===== config.mk =====
export PLATFORM = ihp-sg13g2
export DESIGN_NAME = store_narrow_rmw
export DESIGN_NICKNAME = d
export VERILOG_FILES = /design/src/rtl/store_narrow_rmw.sv
export SDC_FILE = /design/constraint.sdc
export NUM_CORES = 1
export LEC_CHECK = 0
export BUFFER_PORTS_ARGS = -buffer_cell sg13g2_buf_2
export CORE_UTILIZATION = 30
export CTS_BUF_LIST = sg13g2_buf_2
export CTS_CLUSTER_DIAMETER = 80
export DETAILED_ROUTE_END_ITERATION = 8
export SLEW_MARGIN = 5
export SYNTH_ARGS = -nofsm -noshare
export SYNTH_HDL_FRONTEND = slang
export SYNTH_SLANG_ARGS = --single-unit

===== constraint.sdc =====
create_clock -name clk -period 1.5 [get_ports clk]
set_input_delay 0.15 -clock clk [delete_from_list [all_inputs] [get_ports clk]]
set_output_delay 0.15 -clock clk [all_outputs]
set_load 0.1 [all_outputs]

===== src/rtl/store_narrow_rmw.sv =====
// Narrows a 32-bit register value into a word-only synchronous-read RAM.
// Word stores go straight to WRITE. Halfword and byte stores read the word, merge the new lane(s), then write it back.
module store_narrow_rmw #(
    parameter int RD_LAT     = 1,
    parameter bit BIG_ENDIAN = 1'b0
) (
    input  logic        clk,
    input  logic        rst,
    input  logic        req_valid,
    output logic        req_ready,
    input  logic [1:0]  req_op,
    input  logic [31:0] req_addr,
    input  logic [31:0] req_data,
    output logic [31:0] mem_addr,
    output logic        mem_rd_en,
    input  logic [31:0] mem_rd_data,
    output logic        mem_wr_en,
    output logic [31:0] mem_wr_data,
    output logic        busy,
    output logic        done,
    output logic        err
);

    typedef enum logic [2:0] {
        ST_IDLE,
        ST_READ,
        ST_WAIT,
        ST_WRITE,
        ST_FIN
    } state_t;

    localparam logic [1:0] OP_SW  = 2'b00;
    localparam logic [1:0] OP_SH  = 2'b01;
    localparam logic [1:0] OP_SB  = 2'b10;
    localparam logic [1:0] OP_RSV = 2'b11;

    localparam int            CW       = (RD_LAT > 1) ? $clog2(RD_LAT) : 1;
    localparam logic [CW-1:0] CNT_LAST = CW'(RD_LAT - 1);

    state_t        state_q, state_d;
    logic [1:0]    op_q, op_d;
    logic [15:0]   data_q, data_d;
    logic [1:0]    lane_q, lane_d;
    logic [31:0]   addr_q, addr_d;
    logic [31:0]   wr_data_q, wr_data_d;
    logic [CW-1:0] cnt_q, cnt_d;

    logic          misaligned;
    logic [1:0]    lane_in;
    logic [3:0]    byte_sel;
    logic [31:0]   merged;

    assign misaligned = (req_op == OP_RSV)
                     || ((req_op == OP_SW) && (req_addr[1:0] != 2'b00))
                     || ((req_op == OP_SH) && req_addr[0]);

    // Big-endian reverses the byte lane; for aligned halfwords bit 1 of the reversed lane is 1-h.
    assign lane_in = BIG_ENDIAN ? ~req_addr[1:0] : req_addr[1:0];

    genvar gi;
    generate
        for (gi = 0; gi < 4; gi++) begin : g_lane
            localparam logic [1:0] LANE = 2'(gi);
            assign byte_sel[gi] = ((op_q == OP_SB) && (lane_q == LANE))
                               || ((op_q == OP_SH) && (lane_q[1] == LANE[1]));
            assign merged[8*gi +: 8] = !byte_sel[gi]             ? mem_rd_data[8*gi +: 8] :
                                       ((op_q == OP_SH) && LANE[0]) ? data_q[15:8]        :
                                                                      data_q[7:0];
        end
    endgenerate

    always_comb begin
        state_d   = state_q;
        op_d      = op_q;
        data_d    = data_q;
        lane_d    = lane_q;
        addr_d    = addr_q;
        wr_data_d = wr_data_q;
        cnt_d     = cnt_q;
        case (state_q)
            ST_IDLE: begin
                if (req_valid) begin
                    op_d   = req_op;
                    data_d = req_data[15:0];
                    lane_d = lane_in;
                    addr_d = {req_addr[31:2], 2'b00};
                    cnt_d  = '0;
                    if (misaligned) begin
                        state_d = ST_FIN;
                    end else if (req_op == OP_SW) begin
                        wr_data_d = req_data;
                        state_d   = ST_WRITE;
                    end else begin
                        state_d = ST_READ;
                    end
                end
            end
            ST_READ: begin
                cnt_d   = '0;
                state_d = ST_WAIT;
            end
            ST_WAIT: begin
                // Read data is valid only in the last wait cycle; sample and merge there.
                if (cnt_q == CNT_LAST) begin
                    wr_data_d = merged;
                    state_d   = ST_WRITE;
                end else begin
                    cnt_d = cnt_q + CW'(1);
                end
            end
            ST_WRITE: state_d = ST_IDLE;
            ST_FIN:   state_d = ST_IDLE;
            default:  state_d = ST_IDLE;
        endcase
    end

    always_ff @(posedge clk) begin
        if (rst) begin
            state_q   <= ST_IDLE;
            op_q      <= OP_SW;
            data_q    <= '0;
            lane_q    <= '0;
            addr_q    <= '0;
            wr_data_q <= '0;
            cnt_q     <= '0;
        end else begin
            state_q   <= state_d;
            op_q      <= op_d;
            data_q    <= data_d;
            lane_q    <= lane_d;
            addr_q    <= addr_d;
            wr_data_q <= wr_data_d;
            cnt_q     <= cnt_d;
        end
    end

    assign req_ready   = (state_q == ST_IDLE);
    assign busy        = (state_q != ST_IDLE);
    assign mem_rd_en   = (state_q == ST_READ);
    assign mem_wr_en   = (state_q == ST_WRITE);
    assign done        = (state_q == ST_WRITE) || (state_q == ST_FIN);
    assign err         = (state_q == ST_FIN);
    assign mem_addr    = addr_q;
    assign mem_wr_data = wr_data_q;

endmodule


# After elaboration in Yosys (flattened, before gate mapping)
# Index checks and enable logic that the tools add are counted.
dict set report totals {
  output_inout_bits 70
  reg_bits 86
  inputBits 101
}
dict set report op_classes {
  bitwise_logic 1
  n_reduce_logical 26
  n_eq_ne 15
  muxes 18
  addsub 1
}
# op count
set op_table {}
lappend op_table {{$mux 32} 4}
lappend op_table {{$pmux 32 s2} 1}
lappend op_table {{$mux 8} 5}
lappend op_table {{$mux 3} 3}
lappend op_table {{$pmux 3 s3} 1}
lappend op_table {{$eq 2x2->1 const B} 4}
lappend op_table {{$logic_and 1x1->1} 8}
lappend op_table {{$logic_or 1x1->1} 7}
lappend op_table {{$eq 2x1->1 const B} 3}
lappend op_table {{$eq 3x2->1 const B} 2}
lappend op_table {{$ne 2x2->1 const B} 3}
lappend op_table {{$reduce_and 2->1} 3}
lappend op_table {{$reduce_bool 3->1} 2}
lappend op_table {{$reduce_and 5->1} 1}
lappend op_table {{$logic_not 2->1} 2}
lappend op_table {{$reduce_bool 2->1} 2}
lappend op_table {{$eq 3x1->1 const B} 1}
lappend op_table {{$eq 3x3->1 const B} 1}
lappend op_table {{$logic_not 3->1} 1}
lappend op_table {{$pmux 1 s3} 1}
lappend op_table {{$mux 1} 2}
lappend op_table {{$mux 2} 1}
lappend op_table {{$ne 2x1->1 const B} 1}
lappend op_table {{$add 1x1->1 const B} 1}
lappend op_table {{$not 1->1} 1}

# Logic depth before layout (Yosys ltp)
# Gate-level depths: netlist of run 1.
dict set report depth {
  depth_word 7
  ltp_mapped 8
  ltp_nobuf 4
}

# Worst setup path after synthesis of run 1
# OpenSTA, ideal clock, no wires.
dict set report synth_timing {
  path_kind {register -> output}
  start {register state_q[0]}
  end {output port busy}
  stages_incl_launch_ff 3
  slack_ns -0.667
  arrival_time_ns 2.017
  required_ns 1.350
  path_cell_list {dfrbpq_1 -> nor3_1 -> inv_1}
}
dict set report synth_via {
  elab_chain_cells 1
}
# item line
set synth_lines {}
lappend synth_lines {{start: declaration} 40} ;# state_t state_q, state_d;
lappend synth_lines {{start signal: assignment} 127} ;# state_q <= state_d;
lappend synth_lines {{$reduce_bool 3->1} 138} ;# assign busy = (state_q != ST_IDLE);
lappend synth_lines {{end: declaration} 19} ;# output logic busy,
# No other way between the ends.

# Worst setup path after layout of run 1
dict set report layout_timing {
  start {register state_q[0]}
  end {register wr_data_q[5], in the netlist mem_wr_data[5]}
}
dict set report layout_via {
  elab_chain_cells 3
  elab_cells_between_ends 9
}
# item line
set layout_lines {}
lappend layout_lines {{$eq 3x2->1 or $logic_not 3->1 (tied branches)} 80} ;# case (state_q)
lappend layout_lines {{$ne 2x2->1 (no line) (tied with other cells)} n/a}
lappend layout_lines {{$reduce_and 5->1 (no line)} n/a}
lappend layout_lines {{end signal: assignment} 132} ;# wr_data_q <= wr_data_d;
lappend layout_lines {{end: declaration} 45} ;# logic [31:0] wr_data_q, wr_data_d;
# Several ways; a longest one is shown, not always the timed one.
# A chain may end at the register's enable or synchronous reset.

==> results.py, run 1 <==
metrics = {
    "yosys": {
        "synth-simple-area-share_pct": 21.0,
        "synthFlopType": "dfrbpq_1",
        "yosys.area.top_type": "dfrbpq_1",
        "avgSynthCellArea_um2": 14.7,
        "syn_area_um2": 9110,
        "yosysWarningCount": 1,
        "yosys.cell_types.count": 23,
        "muxShareOfSynthArea_pct": 6.37,
        "synth-seq-cells": 85,
        "synth_top_area_share_pct": 45.7,
        "synth_compound_area_share_pct": 19.5,
        "yosysSeqAreaShare_pct": 45.7,
        "synthCells": 620,
        "synthXorXnorAreaFrac_pct": 0,
        "synth_comb_area_leader": "simple AND/OR/NAND/NOR gates",
        "yosys-top-cells-area": "dfrbpq_1 46%, o21ai_1 13%, nand2_1 8.0%",
    },
    "grt": {
        "grt_use_total_pct": 7.46,
        "antenna_found_initial": 0,
        "grt.overflow.total": 0,
        "grt_pass1_wl_um": 37200,
        "grt_max_degree": 17,
        "grt_pass1_vias": 5532,
    },
    "route": {
        "drc": 0,
        "vias": 5300,
        "ant_nets": 0,
        "wire_per_inst_um": 24.6,
        "viasPerCell": 5.27,
        "metal3_wirelength_um": 11400,
        "wl_metal4_um": 471,
        "routed_wl_um": 24800,
        "wl_metal2_um": 12900,
        "drtIter0Drc": 251,
        "dr.pass1.iters": 4,
    },
    "layout": {
        "n_antenna_cell": 0,
        "area_growth_pct": 41.2,
        "drive_gt1_share_pct": 19.6,
        "n_fill_cell": 1845,
        "postLayoutCellArea_um2": 12900,
        "final_util_pct": 43.5,
        "nNetsFinal": 1097,
    },
    "clock_tree": {
        "cts_buffers": 17,
        "clockBufferDepth": 2,
        "h-tree-depth": 4,
        "insertion_delay_ns": 0.36,
        "clk_pin_slew_ns": 0.09,
        "cts.sinks": 85,
        "root_buffer": "buf_2",
        "cts_tree": "done",
    },
    "sta": {
        "fin_crit_sh_pct": 94.3,
        "tns_ns": 0,
        "hold_viol": 0,
        "rsz0062_at_grt": "false",
        "setup_viol": 0,
        "min_period_ns": 1.41,
        "finalMaxSlewViolations": 0,
        "fanout_violations": 1,
        "worst_slew_pin_slew_ns": 0.383,
        "finalWorstSetupSlack_ns": 0.0862,
        "fin_worst_skew_ns": 0.0173,
        "fmaxAchievable_mhz": 707,
        "max_slew_margin_pct": 84.7,
    },
    "floorplanning": {
        "dieArea_um2": 43800,
        "initial_core_util_pct": 30.8,
        "die_x_um": 209,
        "tapCellCount": 0,
        "core_um2": 29600,
        "boundaryPins": 171,
        "die_height_um": 209,
        "num_rows": 45,
    },
    "worst_setup_path": {
        "worstPathArrival_ns": 1.62,
        "cp.required_ns": 1.71,
        "cp_max_fo": 8,
        "cp-end-kind": "register",
        "r2r_slack_ns": 0.09,
        "start_kind": "register",
        "path_class": "register to register",
    },
    "hold_path": {
        "holdCritPathClass": "primary input to register",
    },
    "pwr": {
        "power_mw": 5.58,
        "pwr_density_cell_nw_per_um2": 434,
        "max-vdd-ir-drop_mv": 5.50,
        "leakage_nw": 1110,
    },
    "placement": {
        "placed_area_um2": 11300,
        "dpl_worst_slack_ns": 0.139,
        "dp_hpwl_um": 19100,
        "place.gp.congestion": 0.556,
        "portBuffers": 168,
    },
    "outcome": {
        "violations": "fanout limit",
        "status": "finished, violations left",
    },
    "run": {
        "maxCapViolations": 0,
    },
}
worst max-delay path, cell delays in order (launching register included):
cell	delay, ns
dfrbpq_1	0.24
or2_1	0.19
buf_1	0.18
buf_1	0.17
buf_1	0.20
o21ai_1	0.11
mux2_1	0.14
o21ai_1	0.05
metrics by stage:
stage / hold WS, ns / std cells
after floorplan: 0.256 / 705
after global placement: 0.285 / 895
after detailed placement: 0.288 / 895
after CTS: 0.000322 / 996
after global routing: 0.0329 / 1005
final: 0.105 / 1005
kinds of logic (layout without fill, tap and decap cells):
group / after synthesis / in the layout
flops: 85 / 85
other cells: 2 / 87
compound gates: 194 / 194
mux: 32 / 32
simple gates: 235 / 235
buf+inv: 72 / 372
state kept, by name (all words and copies together), names as in the netlist:
| signal | cells |
|---|---|
| data_q | 16 |
| lane_q | 2 |
| mem_addr | 30 |
| mem_wr_data | 32 |
| op_q | 2 |
| state_q | 3 |
synth_stat cells, types with 4 or more instances:
cell type  instances
o21ai_1          131
nand2b_1           4
mux2_1            32
buf_2             19
inv_1             13
dfrbpq_1          85
buf_4             11
buf_1             26
a22oi_1           10
and2_1             6
a21oi_1           53
nor2b_1           78
nand2_1          101
nor2_1            35
timing repair:
item                                   4_1_cts  5_1_grt
hold buffers                                73        9
setup endpoints to repair                    0        1
setup buffers                                0        0
endpoints found under the hold margin       73        9
gates resized for setup                      0        2
power breakdown:
part | total [mW] | internal, mW | switching [mW]
sequential | 3.33 | 3.26 | 0.0741
combinational | 1.47 | 0.493 | 0.977
clock | 0.783 | 0.244 | 0.538
total | 5.58 | 3.99 | 1.59
layout make-up:
cell class / instances / area, um2 / share of cell area (%)
tie: 87 / 631 / 4.91
timing repair buffer: 331 / 3510 / 27.3
clock buffer: 17 / 154 / 1.20
inverter: 13 / 70.8 / 0.550
multi-input combinational: 461 / 4280 / 33.3
clock inverter: 11 / 59.9 / 0.465
sequential: 85 / 4160 / 32.4
cell usage in the layout, fill, tap and decap left out, types with 24 or more instances in the layout:
cell             n
nor2b_1         78
mux2_1          32
dfrbpq_1        85
tiehi           85
o21ai_1        131
nand2_1        101
buf_1           72
buf_2          190
nor2_1          35
inv_1           24
a21oi_1         53
dlygate4sd3_1   82
path summary, 6_finish.rpt:
check / from / to / cells after the start
min: req_data[26] / mem_wr_data[26]$_SDFFE_PP0P_ / 5
min reg2reg: mem_addr[17]$_SDFFE_PP0P_ / mem_addr[17]$_SDFFE_PP0P_ / 2
max reg2reg: state_q[0]$_SDFFE_PP0P_ / mem_wr_data[5]$_SDFFE_PP0P_ / 7
max: state_q[0]$_SDFFE_PP0P_ / mem_wr_data[5]$_SDFFE_PP0P_ / 7
per-layer routing:
| metal | track usage, % | part of all wire [%] |
|---|---|---|
| Metal2 | 17.8 | 52 |
| Metal3 | 12.6 | 46 |
| Metal4 | 0 | 1.9 |
| Metal5 | 0 | 0.0081 |
No activity file was read; power rests on OpenSTA's default activity.
==> inputs of run 2 (changes only) <==
- PLACE_DENSITY_LB_ADDON: unset -> 0.2
==> run 2 against run 1 <==
  * The flow still finishes with violations (fanout limit)
  * Sequential share of layout area about the same
  * Power down 0.17%
  * Clock-buffer cell count unchanged
  * Non-clock buffer count down 4
  * Largest power group unchanged
==> results.py, run 2 (same netlist as run 1, synthesis figures left out) <==
metrics = {
    "placement": {
        "dp_hpwl_um": 19500,
        "place.gp.congestion": 0.560,
        "dpl_worst_slack_ns": 0.174,
        "placed_area_um2": 11300,
        "portBuffers": 168,
    },
    "worst_setup_path": {
        "cp_num_buf_inv": 4,
        "timing.rr.end": "mem_addr[2]$_SDFFE_PP0P_",
        "max_stage_delay_ns": 0.37,
        "critPathTopFamily": "buffers and inverters",
        "r2r-start": "state_q[0]$_SDFFE_PP0P_",
        "path_class": "primary input to register",
        "worstPathArrival_ns": 1.54,
        "slowest_stage": "dlygate4sd3_1",
        "cp.required_ns": 1.73,
        "r2r_slack_ns": 0.19,
        "cp_max_fo": 8,
        "cp_cell_sequence": "dlygate4sd3_1 > buf_2 > or4_1 > nor3_2 > buf_8 > buf_1 > mux2_1 > o21ai_1",
        "cp-end-kind": "register",
        "rr_worst_depth": 6,
        "start_kind": "primary input",
    },
    "floorplanning": {
        "tapCellCount": 0,
        "die_x_um": 209,
        "boundaryPins": 171,
        "num_rows": 45,
        "core_um2": 29600,
        "dieArea_um2": 43800,
        "initial_core_util_pct": 30.8,
        "die_height_um": 209,
    },
    "layout": {
        "n_fill_cell": 1895,
        "postLayoutCellArea_um2": 12900,
        "final_util_pct": 43.6,
        "largest_reg_flops": 32,
        "area_growth_pct": 41.3,
        "final_cell_mix": "193 x buf_2, 131 x o21ai_1, 101 x nand2_1, 85 x dfrbpq_1, 85 x tiehi",
        "n_antenna_cell": 0,
        "nNetsFinal": 1093,
        "drive_gt1_share_pct": 20.3,
        "final_common_cell": "buf_2",
    },
    "run": {
        "maxCapViolations": 0,
    },
    "sta": {
        "finalMaxSlewViolations": 0,
        "setup_viol": 0,
        "fanout_violations": 1,
        "max_slew_margin_pct": 83.6,
        "rsz0062_at_grt": "false",
        "fmaxAchievable_mhz": 761,
        "hold_viol": 0,
        "min_period_ns": 1.31,
        "fin_worst_skew_ns": 0.0136,
        "worst_slew_pin_slew_ns": 0.410,
        "fin_crit_sh_pct": 87.6,
        "finalWorstSetupSlack_ns": 0.187,
        "tns_ns": 0,
    },
    "clock_tree": {
        "cts_tree": "done",
        "cts.sinks": 85,
        "clk_pin_slew_ns": 0.07,
        "clockBufferDepth": 2,
        "h-tree-depth": 4,
        "cts_buffers": 17,
        "insertion_delay_ns": 0.37,
        "cts_setup_buffers": 0,
        "root_buffer": "buf_2",
    },
    "route": {
        "wire_per_inst_um": 24.5,
        "drc": 0,
        "viasPerCell": 5.17,
        "ant_nets": 0,
        "drtIter0Drc": 197,
        "vias": 5173,
        "routed_wl_um": 24500,
        "dr.pass1.iters": 4,
    },
    "hold_path": {
        "worstHoldStart": "rst",
        "holdCritPathClass": "primary input to register",
        "holdPathEnd": "state_q[0]$_SDFFE_PP0P_",
        "min_path_cells": 4,
    },
    "grt": {
        "grt_use_total_pct": 7.47,
        "grt.overflow.total": 0,
        "grt_pass1_vias": 5573,
        "grt_pass1_wl_um": 37300,
        "grt_max_degree": 17,
        "antenna_found_initial": 0,
    },
    "outcome": {
        "status": "finished, violations left",
        "violations": "fanout limit",
    },
    "pwr": {
        "max-vdd-ir-drop_mv": 9.44,
        "leakage_nw": 1100,
        "pwr_density_cell_nw_per_um2": 433,
    },
}
==> run 2: final cells by class <==
| type | instances | area [um2] | share of cell area (%) |
|---|---|---|---|
| multi-input cells | 461 | 4280 | 33.2 |
| clock inverters | 11 | 59.9 | 0.465 |
| inverters | 13 | 70.8 | 0.550 |
| flip-flops and latches | 85 | 4160 | 32.3 |
| tie cells | 87 | 631 | 4.90 |
| clock buffers | 17 | 154 | 1.20 |
| repair buffers | 327 | 3510 | 27.3 |
==> run 2: repair_timing <==
item,4_1_cts,5_1_grt
endpoints found under the setup margin,0,1
resized for setup,0,1
hold buffers,79,3
hold endpoints to repair,79,3
==> run 2: metrics by stage <==
stage	hold slack, ns	instances	power, mW
2_1_floorplan	0.256	705	4.37
3_3_place_gp	0.287	891	4.73
3_5_place_dp	0.291	891	4.73
4_1_cts	0.0108	998	5.62
5_1_grt	0.0298	1001	5.83
6_report	0.0958	1001	5.57
==> run 2: worst max-delay path by stage <==
stage,slack [ns],start,to,cells past startpoint
detailed placement,0.17,state_q[1]$_SDFFE_PP0P_,mem_addr[26]$_SDFFE_PP0P_,6
global route,0.02,state_q[0]$_SDFFE_PP0P_,done,5
global placement,0.19,state_q[1]$_SDFFE_PP0P_,mem_addr[30]$_SDFFE_PP0P_,6
floorplan,0.02,state_q[0]$_SDFFE_PP0P_,busy,2
CTS,0.1,state_q[0]$_SDFFE_PP0P_,done,5
finish,0.19,req_op[0],mem_wr_data[7]$_SDFFE_PP0P_,8
==> run 2: report_power, final <==
part | total (mW) | internal [mW] | switching (mW)
clock network | 0.775 | 0.244 | 0.531
logic | 1.46 | 0.498 | 0.965
registers | 3.33 | 3.26 | 0.0782
==> run 2: worst reg2reg max path, delay by kind of cell (launching register included) <==
family	cells	stage delay, ns
AND/OR/NAND/NOR	3	0.51
buffers and inverters	2	0.37
flip-flops	1	0.23
AO/OA/AOI/OAI	1	0.07
==> run 2: layer usage <==
metal   share of wire (%)  track usage [%]  routed length (um)
Metal3                 48             12.8               11800
Metal2                 50             17.5               12300
Metal5                  0                0                   0
Metal4                1.7                0                 422
==> inputs of run 3 (changes only) <==
- ABC_AREA: unset -> 1
- clock period: 1.5 -> 1.2 ns (I/O delays scaled with it)
==> run 3 against run 2 <==
  * The flow still finishes with violations (fanout limit)
  * Final area rose by 4.5%
  * Via count down 3.4%
  * Final cell count rose by 7.1%
  * Critical path depth grew 2
  * First-iteration DRC count decreased by 3.0%
  * Largest cell class is now sequential cells
  * Register-to-register slack got worse by 0.15 ns
  * Wire length shrank 4.0%
  * Die area grew 2.3%
  * Core utilization rose by 0.37 points
  * Critical path type is now register to register
  * Non-clock buffer count increased by 2
  * Worst setup slack lost 0.15 ns
  * Hold slack lost 0.055 ns
==> results.py, run 3 <==
metrics = {
    "sta": {
        "hold_viol": 0,
        "worst_slew_pin_slew_ns": 0.252,
        "fin_worst_skew_ns": 0.0142,
        "fanout_violations": 1,
        "rsz0062_at_grt": "true",
        "min_period_ns": 1.17,
        "setup_viol": 0,
        "max_slew_margin_pct": 90.0,
        "fin_crit_sh_pct": 97.1,
        "fmaxAchievable_mhz": 858,
        "finalWorstSetupSlack_ns": 0.0343,
        "tns_ns": 0,
        "finalMaxSlewViolations": 0,
    },
    "floorplanning": {
        "boundaryPins": 171,
        "dieArea_um2": 44800,
        "core_um2": 30600,
        "initial_core_util_pct": 30.6,
        "num_rows": 46,
        "die_x_um": 212,
        "die_height_um": 212,
        "tapCellCount": 0,
    },
    "pwr": {
        "leakage_nw": 1150,
        "max-vdd-ir-drop_mv": 8.00,
        "power_mw": 7.23,
        "pwr_density_cell_nw_per_um2": 538,
    },
    "grt": {
        "antenna_found_initial": 0,
        "grt_pass1_vias": 5292,
        "grt_pass1_wl_um": 35600,
        "grt_use_total_pct": 7.08,
        "grt.overflow.total": 0,
        "grt_max_degree": 17,
    },
    "layout": {
        "n_antenna_cell": 0,
        "drive_gt1_share_pct": 35.0,
        "nNetsFinal": 1164,
        "seqCellArea_um2": 4170,
        "area_growth_pct": 43.7,
        "final_cell_mix": "199 x buf_2, 106 x inv_1, 102 x nand2_1, 85 x tiehi, 80 x dfrbpq_1",
        "final_util_pct": 43.9,
        "n_fill_cell": 1983,
        "final_common_cell": "buf_2",
        "largest_reg_flops": 32,
        "multi_input_area_um2": 4100,
    },
    "worst_setup_path": {
        "cp.required_ns": 1.45,
        "start_kind": "register",
        "critPathTopFamily": "buffers and inverters",
        "r2r_slack_ns": 0.03,
        "cp_num_buf_inv": 4,
        "r2r-start": "state_q[2]$_SDFFE_PP0P_",
        "cp-end-kind": "register",
        "cp_max_fo": 8,
        "rr_worst_depth": 10,
        "cp_cell_sequence": "nor3_2 > buf_2 > nand2b_1 > nand3_1 > buf_4 > buf_16 > buf_4 > nand2_2 > nand2_2 > nor2_2",
        "worstPathArrival_ns": 1.42,
        "path_class": "register to register",
        "slowest_stage": "dfrbpq_2",
        "max_stage_delay_ns": 0.22,
        "timing.rr.end": "mem_wr_data[12]$_SDFFE_PP0P_",
    },
    "placement": {
        "dp_hpwl_um": 18600,
        "dpl_worst_slack_ns": -0.0122,
        "portBuffers": 168,
        "place.gp.congestion": 0.556,
    },
    "yosys": {
        "yosys-top-cells-area": "dfrbpq_1 44%, nand2_1 8.4%, nand2_2 7.3%",
        "synth.cells.most_frequent": "108 x nand2_1, 98 x inv_1, 85 x dfrbpq_1, 68 x a21oi_1, 63 x nand2_2",
        "yosys.cell_types.count": 23,
        "synth-seq-cells": 85,
        "syn_area_um2": 9360,
        "synth_top_area_share_pct": 44.5,
        "yosys.area.top_type": "dfrbpq_1",
        "synthFlopType": "dfrbpq_1",
        "avgSynthCellArea_um2": 13.9,
        "yosysMostFrequentCell": "nand2_1",
        "synthCells": 672,
        "yosysSeqAreaShare_pct": 44.5,
        "yosysWarningCount": 1,
    },
    "clock_tree": {
        "cts_tree": "done",
        "h-tree-depth": 4,
        "cts_buffers": 17,
        "root_buffer": "buf_2",
        "clockBufferDepth": 2,
        "insertion_delay_ns": 0.36,
        "clk_pin_slew_ns": 0.08,
        "cts.sinks": 85,
    },
    "hold_path": {
        "holdPathEnd": "mem_wr_data[17]$_SDFFE_PP0P_",
        "min_path_cells": 5,
        "holdCritPathClass": "primary input to register",
        "worstHoldStart": "req_data[17]",
    },
    "route": {
        "ant_nets": 0,
        "vias": 4995,
        "drc": 0,
        "dr.pass1.iters": 4,
        "routed_wl_um": 23500,
        "viasPerCell": 4.66,
        "drtIter0Drc": 191,
        "wire_per_inst_um": 22.0,
    },
    "outcome": {
        "status": "finished, violations left",
        "violations": "fanout limit",
    },
    "run": {
        "maxCapViolations": 0,
    },
}
==> run 3: cell type report <==
class | count | share of cell area, %
Sequential cell | 85 | 31.0
Multi-Input combinational cell | 445 | 30.5
Timing Repair Buffer | 329 | 28.2
Tie cell | 87 | 4.69
Inverter | 98 | 4.00
Clock buffer | 17 | 1.15
Clock inverter | 11 | 0.445
==> run 3: stage by stage <==
stage,cells,hold WS [ns],area (um2)
after floorplan,757,0.179,10000
after global placement,959,0.273,11600
after detailed placement,959,0.272,11600
after CTS,1046,0.000801,12900
after global routing,1072,0.00827,13500
final,1072,0.0407,13500
==> run 3: worst max path at each step <==
stage | to | cells after the start | slack, ns | startpoint
floorplan | mem_wr_data[10]$_SDFFE_PP0P_ | 9 | -0.39 | state_q[0]$_SDFFE_PP0P_
global placement | mem_wr_data[4]$_SDFFE_PP0P_ | 10 | 0.03 | state_q[0]$_SDFFE_PP0P_
detailed placement | mem_wr_data[2]$_SDFFE_PP0P_ | 9 | -0.01 | state_q[0]$_SDFFE_PP0P_
CTS | mem_wr_data[21]$_SDFFE_PP0P_ | 10 | 0.004 | state_q[1]$_SDFFE_PP0P_
global route | done | 4 | -0.06 | state_q[1]$_SDFFE_PP0P_
finish | mem_wr_data[12]$_SDFFE_PP0P_ | 10 | 0.03 | state_q[2]$_SDFFE_PP0P_
==> run 3: report_power, final <==
group          internal (mW)  switching [mW]  total [mW]
clock network          0.305           0.674       0.980
logic                  0.712            1.35        2.07
registers               4.11          0.0796        4.19
==> run 3: what timing repair did <==
item                                    CTS  global route
gates resized for setup                  13            49
endpoints found under the setup margin   17            56
hold endpoints to repair                 56            10
pin swaps                                 1            10
setup buffers                             2            17
hold buffers                             57            10
==> run 3: layer usage <==
layer	wire length [um]	global-route usage [%]
Metal5	0	0
Metal4	304	0.287
Metal3	10400	11.4
Metal2	12800	17.3
==> run 3: logic make-up after synthesis <==
logic type             after synthesis  share of synthesized area [%]
AOI/OAI and AO/OA                  126                           12.2
buffers and inverters              140                           12.1
DFF                                 85                           44.5
other                                2                          0.155
and+or+nand+nor                    319                           31.0
==> run 3: worst register-to-register path, delay by kind of cell (launching register included) <==
kind / cells / stage delay [ns]
flops: 1 / 0.22
simple gates: 6 / 0.41
buf+inv: 4 / 0.45
